`src/rtl/jk_mod_counter.sv`:
```
// Modulo-MOD up/down counter built on a bank of JK flip-flops.
// The excitation logic turns the desired next state into per-bit J/K,
// and the state register only ever updates through the JK equation.
module jk_mod_counter #(
  parameter int unsigned WIDTH = 4,
  parameter int unsigned MOD   = 10
) (
  input  logic             Cp,
  input  logic             CLR,
  input  logic             EN,
  input  logic             UP,
  input  logic             LD,
  input  logic [WIDTH-1:0] D,
  output logic [WIDTH-1:0] Q,
  output logic [WIDTH-1:0] Qbar,
  output logic [WIDTH-1:0] J,
  output logic [WIDTH-1:0] K,
  output logic             TC,
  output logic             CO
);

  // Largest legal count, sized to the register width.
  localparam logic [WIDTH-1:0] TOP = WIDTH'(MOD - 1);

  logic [WIDTH-1:0] nxt;
  logic             illegal;

  // Desired next state: load beats count, and count beats hold.
  // Illegal states (above TOP) recover to 0 going up and to TOP going down.
  always_comb begin
    nxt     = Q;
    illegal = (Q > TOP);
    if (LD) begin
      nxt = D;
    end else if (EN) begin
      if (UP) begin
        nxt = (Q >= TOP) ? '0 : Q + WIDTH'(1);
      end else begin
        nxt = ((Q == '0) || illegal) ? TOP : Q - WIDTH'(1);
      end
    end
  end

  // Minimal excitation: set bits that rise, reset bits that fall, never toggle.
  always_comb begin
    J = nxt & ~Q;
    K = ~nxt & Q;
  end

  // Terminal count is only flagged for a real wrap; illegal states never match.
  always_comb begin
    TC = EN & ~LD & ((UP & (Q == TOP)) | (~UP & (Q == '0)));
  end

  // Complementary flip-flop output.
  always_comb begin
    Qbar = ~Q;
  end

  // JK flip-flop bank plus the registered carry/borrow pulse.
  always_ff @(posedge Cp or posedge CLR) begin
    if (CLR) begin
      Q  <= '0;
      CO <= 1'b0;
    end else begin
      Q  <= (J & ~Q) | (~K & Q);
      CO <= TC;
    end
  end

endmodule
```
`config.mk`:
```
export PLATFORM = ihp-sg13g2
export DESIGN_NAME = jk_mod_counter
export DESIGN_NICKNAME = d
export VERILOG_FILES = /design/src/rtl/jk_mod_counter.sv
export SDC_FILE = /design/constraint.sdc
export NUM_CORES = 1
export LEC_CHECK = 0
export ABC_AREA = 1
export BUFFER_PORTS_ARGS = -buffer_cell sg13g2_buf_2
export CELL_PAD_IN_SITES_DETAIL_PLACEMENT = 1
export CELL_PAD_IN_SITES_GLOBAL_PLACEMENT = 2
export CORE_AREA = 18 18 81 84
export DETAILED_ROUTE_END_ITERATION = 10
export DIE_AREA = 0 0 99 102
export PLACE_DENSITY = 0.81
export SETUP_SLACK_MARGIN = 0.1
export SYNTH_ARGS = -nofsm -noshare
export SYNTH_HDL_FRONTEND = slang
export SYNTH_SLANG_ARGS = --single-unit
```
`constraint.sdc`:
```
create_clock -name Cp -period 0.8 [get_ports Cp]
set_input_delay 0.12 -clock Cp [delete_from_list [all_inputs] [get_ports Cp]]
set_output_delay 0.12 -clock Cp [all_outputs]
set_load 0.05 [all_outputs]
```
# After elaboration in Yosys (flattened, before gate mapping)
# Index checks and enable logic that the tools add are counted.
# totals
reg_bits,5
inputBits,9
out_inout_bits,18
wordCells,29
# op_classes
n_addsub,2
order_cmp,2
n_eq_ne,1
n_mux,5
bitwise_logic,15
n_reduce_logical,2
# op_table
operator,count
2-to-1 mux 4 bit,5
AND 4 bit,4
inverter 4 bit,3
adder 4 x 1 -> 4 bit (second input constant),1
AND 1 bit,4
== test 4 bit (second input constant),1
>= comparator 4 bit (second input constant),1
greater-than comparator 4 bit (second input constant),1
logical NOT 4 bit,1
bitwise OR 4 bit,1
subtractor 4 x 1 -> 4 bit (second input constant),1
inverter 1 bit,2
logical OR 1 bit,1
bitwise OR 1 bit,1

# Longest topological paths before layout
# logic_depth
ltp_word,11
ltp_mapped,10
mapped_depth_nobuf,10

# Worst setup path before layout
# Ideal clock, no wire load.
# synth_path
path_type,reg-to-reg
start,register Q[2]
end,register CO
setup_time_ns,0.338
t_arrival_ns,1.449
t_required_ns,0.462
path_slack_ns,-0.988
path_stages_with_launch,6
path_buffers,0
period_less_slack_ns,1.788
path_cell_list,dfrbpq_1 > inv_2 > nand3_1 > nand2_2 > inv_1 > nor4_1
# synth_via
elab_chain_cells,4
elab_cells_between_ends,6
classes_between,eq/ne (1); bitwise (4); reduce/logical (1)
# synth_lines
element,line,rtl
"start, declared",14,"output logic [WIDTH-1:0] Q,"
"start signal, assigned",66,Q <= (J & ~Q) | (~K & Q);
== test 4 bit / logical NOT 4 bit (equally long branches),52,TC = EN & ~LD & ((UP & (Q == TOP)) | (~UP & (Q == '0)));
AND 1 bit,52,
bitwise OR 1 bit *,52,
AND 1 bit *,52,
net TC,18,"output logic TC,"
"end signal, assigned",64,CO <= 1'b0;
"end signal, assigned",67,CO <= TC;
"end, declared",19,output logic CO
# The timed path passes the listed nets; every way through them passes the cells marked *.

# Worst setup path in the final report
# layout_path
start,register Q[0]
end,output port K[1]
# layout_via
elab_chain_cells,8
elab_cells_between_ends,13
classes_between,add/sub (2); order compare (2); mux (5); bitwise (2); reduce/logical (2)
# layout_lines
element,line,rtl
greater-than comparator 4 bit / logical NOT 4 bit (equally long branches),"32, 39",
logical OR 1 bit,39,nxt = ((Q == '0) || illegal) ? TOP : Q - WIDTH'(1);
2-to-1 mux 4 bit,39,
2-to-1 mux 4 bit *,36,if (UP) begin
2-to-1 mux 4 bit *,35,end else if (EN) begin
2-to-1 mux 4 bit *,33,if (LD) begin
inverter 4 bit *,47,K = ~nxt & Q;
AND 4 bit *,47,
"end, declared",17,"output logic [WIDTH-1:0] K,"
# Every way passes the cells marked *; elsewhere a longest branch is shown, timed or not.

==> metrics.md <==
| Metric | Value |
|---|---|
| Status | finished with violations |
| Failing checks | negative setup slack |
| Routability cong. | 0.5120 |
| Max cap viols | 0 |
| Routed wire length | around 3.8 mm |
| Setup Slack @ Placement | -0.2627 ns |
| Final nets | 153 |
| Largest net degree at the start of global routing | 9 |
| Crit path time final | 1.252 ns |
| CP Cell Sequence | nor2_2 -> nand3_1 -> nand2_2 -> nor2b_2 -> nand2_2 -> nand2_2 -> nand2_2 -> nand2_2 -> nor2_2 -> buf_8 |
| Worst-Skew Late Latency | 0.15 ns |
| Post-Synthesis Net Count | 79 |
| IO Pins | 27 |
| Gr ovfl total | 0 |
| Global-route wire length before repair | 5.392 mm |
| Seq/Total Area, Yosys | 30.27% |
| Initial antenna violation count | 0 |
| Commonest cells after routing, fill and taps aside | buf_2 (23), buf_1 (20), nand2_2 (19) |
| Worst path max stage delay | 0.21 ns |
| Period utilization | 156.5% |
| Avg Synthesized Cell Area | around 12 sq um |
| Clk sinks | 5 |
| Min-Delay Path Class | in2reg |
| Worst-margin pin slew | 0.1839 ns |
| Crit path DAT | 1.13 ns |
| Area occupied by multi-input gates | approximately 590 sq um |
| N_taps | 0 |
| Initial Util | 20.18% |
| CP most frequent cell | nand2_2 |
| Share of cells above drive strength 1 | 64.34% |
| Detailed Place HPWL | roughly 2.3 mm |
| Slew Viols, Final | 0 |
| Cts bufs inserted | 3 |
| Drt pass-1 iters | 4 |
| Synthesis-stage register bit count | 5 |
| Req. time, crit path | between 0.6 and 0.7 ns |
| DRT iter0 DRCs | 27 |
| CORE AREA | 4010 sq um |
| Register area | 252.2 sq um |
| Die width | 99 microns |
| Metal2 WL | between 2 and 2.5 mm |
| Root buf cell | buf_2 |
| Vias in the first global route | between 700 and 800 |
| Fin. Hold Viols | 0 |
| Crit path depth | 10 |
| Worst setup EP type | output port |
| Max H-tree Level | 1 |
| Crit path buffers/inverters | 1 |
| Syn Std Cell Area | 809.2 sq um |
| Cell Pwr Density | between 700 and 800 nW/um^2 |
| Most common cell after layout, fill and taps aside | buf_2 |
| CP Max Fanout | 4 |
| Kind of critical path | reg2out |
| Site Rows | 17 |
| GRT Util Overall | under 10% |
| Dpl cell area | 1303 sq um |
| Max-fanout violation count | 0 |
| Fin area | 2201 sq um |
| Routed Antenna Nets | 0 |
| DR vias/cell | 4.986 |
| R2R cell count | 10 |
| Unrepaired setup endpoints after global routing | true |
| Fmax | 0.7988 GHz |
| Synth cell types | 15 |
| Die height | approximately 100 microns |
| Post-CTS Hold Buffers | 0 |
| WL Metal4 | 65 microns |
| Die Area | about 10000 sq um |
| Cell count after synthesis | 70 |
| Via Count | 713 |
| Leak Pwr | 129.5 nW |
| Clk slew on worst S/H paths | 0.05 ns |
| Setup violators final | 17 |
| Synth warn | 1 |
| Layout Skew | 0.008786 ns |
| Wire per inst | roughly 27 microns |
| Worst slew margin | 92.67% |
| Final WS setup | -0.4518 ns |
| Layout area overhead | 172.0% |
| Longest Clk Path Bufs | 2 |
| Hold Crit Depth | 4 |
| Startpoint class of the critical path | register |
| CTS tree | done |
| Routed length on Metal3 | 1.354 mm |
| Diode count | 0 |
| IO Port Bufs | 26 |
| Slowest cell on the critical path | dfrbpq_2 |
| DRC Markers | 0 |
| Worst VDD drop | approximately 6.6 mV |
| Layout fillers | 272 |
| CP delay by family, top | simple AND/OR/NAND/NOR gates |
-- stage by stage --
| stage | instances | hold WS (ns) | TNS [ns] | total power [W] | util (%) |
|---|---|---|---|---|---|
| after floorplan | 70 | 0.2544 | -3.385 | 0.0007393 | - |
| after global placement | 122 | 0.3361 | -2.126 | 0.0009201 | 32.49 |
| after detailed placement | 122 | 0.3394 | -2.457 | 0.0009314 | 32.49 |
| after CTS | 137 | 0.1985 | -4.340 | 0.001412 | 48.69 |
| after global routing | 143 | 0.2773 | -6.644 | 0.001657 | 54.89 |
| final | 143 | 0.2482 | -5.375 | 0.001591 | 54.89 |
-- synth_stat cells --
cell | instances | area share [%]
nor2_1 | 2 | 1.8
nand2_1 | 20 | 18
nor2_2 | 3 | 4.0
inv_1 | 6 | 4.0
xnor2_1 | 1 | 1.8
nand2b_1 | 1 | 1.1
a21oi_1 | 9 | 10
o21ai_1 | 3 | 3.4
inv_2 | 2 | 1.8
nor4_1 | 1 | 1.3
nand2_2 | 13 | 17
dfrbpq_1 | 5 | 30
nand3_1 | 2 | 2.2
nor3_1 | 1 | 1.1
nor2b_2 | 1 | 1.6
-- worst paths after layout --
path                            from    to  slack (ns)
worst max-delay path            Q[0]  K[1]       -0.45
worst min-delay path            D[0]  Q[0]        0.25
worst max register to register  Q[2]  Q[2]       -0.42
worst min register to register  Q[0]    CO        0.55
max in group asynchronous        CLR    CO        0.48
min in group asynchronous        CLR  Q[2]        0.29
-- per-layer routing --
metal / vias to the layer above / part of all wire (%) / track usage, %
Metal1: 373 / - / -
Metal5: - / 0 / 0
Metal2: 330 / 63 / 14.29
Metal4: 0 / 1.7 / 0
Metal3: 10 / 36 / 6.652
-- power breakdown --
part | switching (W) | internal (W)
clock | 0.0000765 | 0.0000776
sequential | 0.0000265 | 0.000372
combinational | 0.000471 | 0.000568
-- logic make-up (layout without fill, tap and decap cells) --
family / after synthesis / count (layout) / synth area share [%]
buffers and inverters: 8 / 81 / 5.830
DFF: 5 / 5 / 30.27
AOI/OAI and AO/OA: 12 / 12 / 13.45
and+or+nand+nor: 44 / 44 / 48.65
xor gates and xnor gates: 1 / 1 / 1.794
-- cell type report --
class,instances,share of cell area (%)
Clock buffer,3,1.237
Clock inverter,1,0.2473
Inverter,8,4.040
Multi-Input combinational cell,57,26.63
Sequential cell,5,11.46
Timing Repair Buffer,69,56.39
-- registers in the layout, summed over array words and instances (netlist names) --
register and flops:
CO 1, Q 4
-- timing repair --
item	in CTS	in global routing
setup buffers	11	6
gates cloned	0	0
endpoints found under the setup margin	22	22
pin swaps	6	11
resized for setup	62	27
-- worst register-to-register path: stages, from the launching register on --
cell      delay (ns)
dfrbpq_2        0.24
o21ai_1         0.19
nor2b_2         0.19
nand2_2         0.06
nand2_2         0.04
nand2_2         0.06
nand2_2         0.05
buf_2           0.08
buf_2           0.07
buf_2           0.06
buf_2           0.06
(Power assumes the default switching activity.)
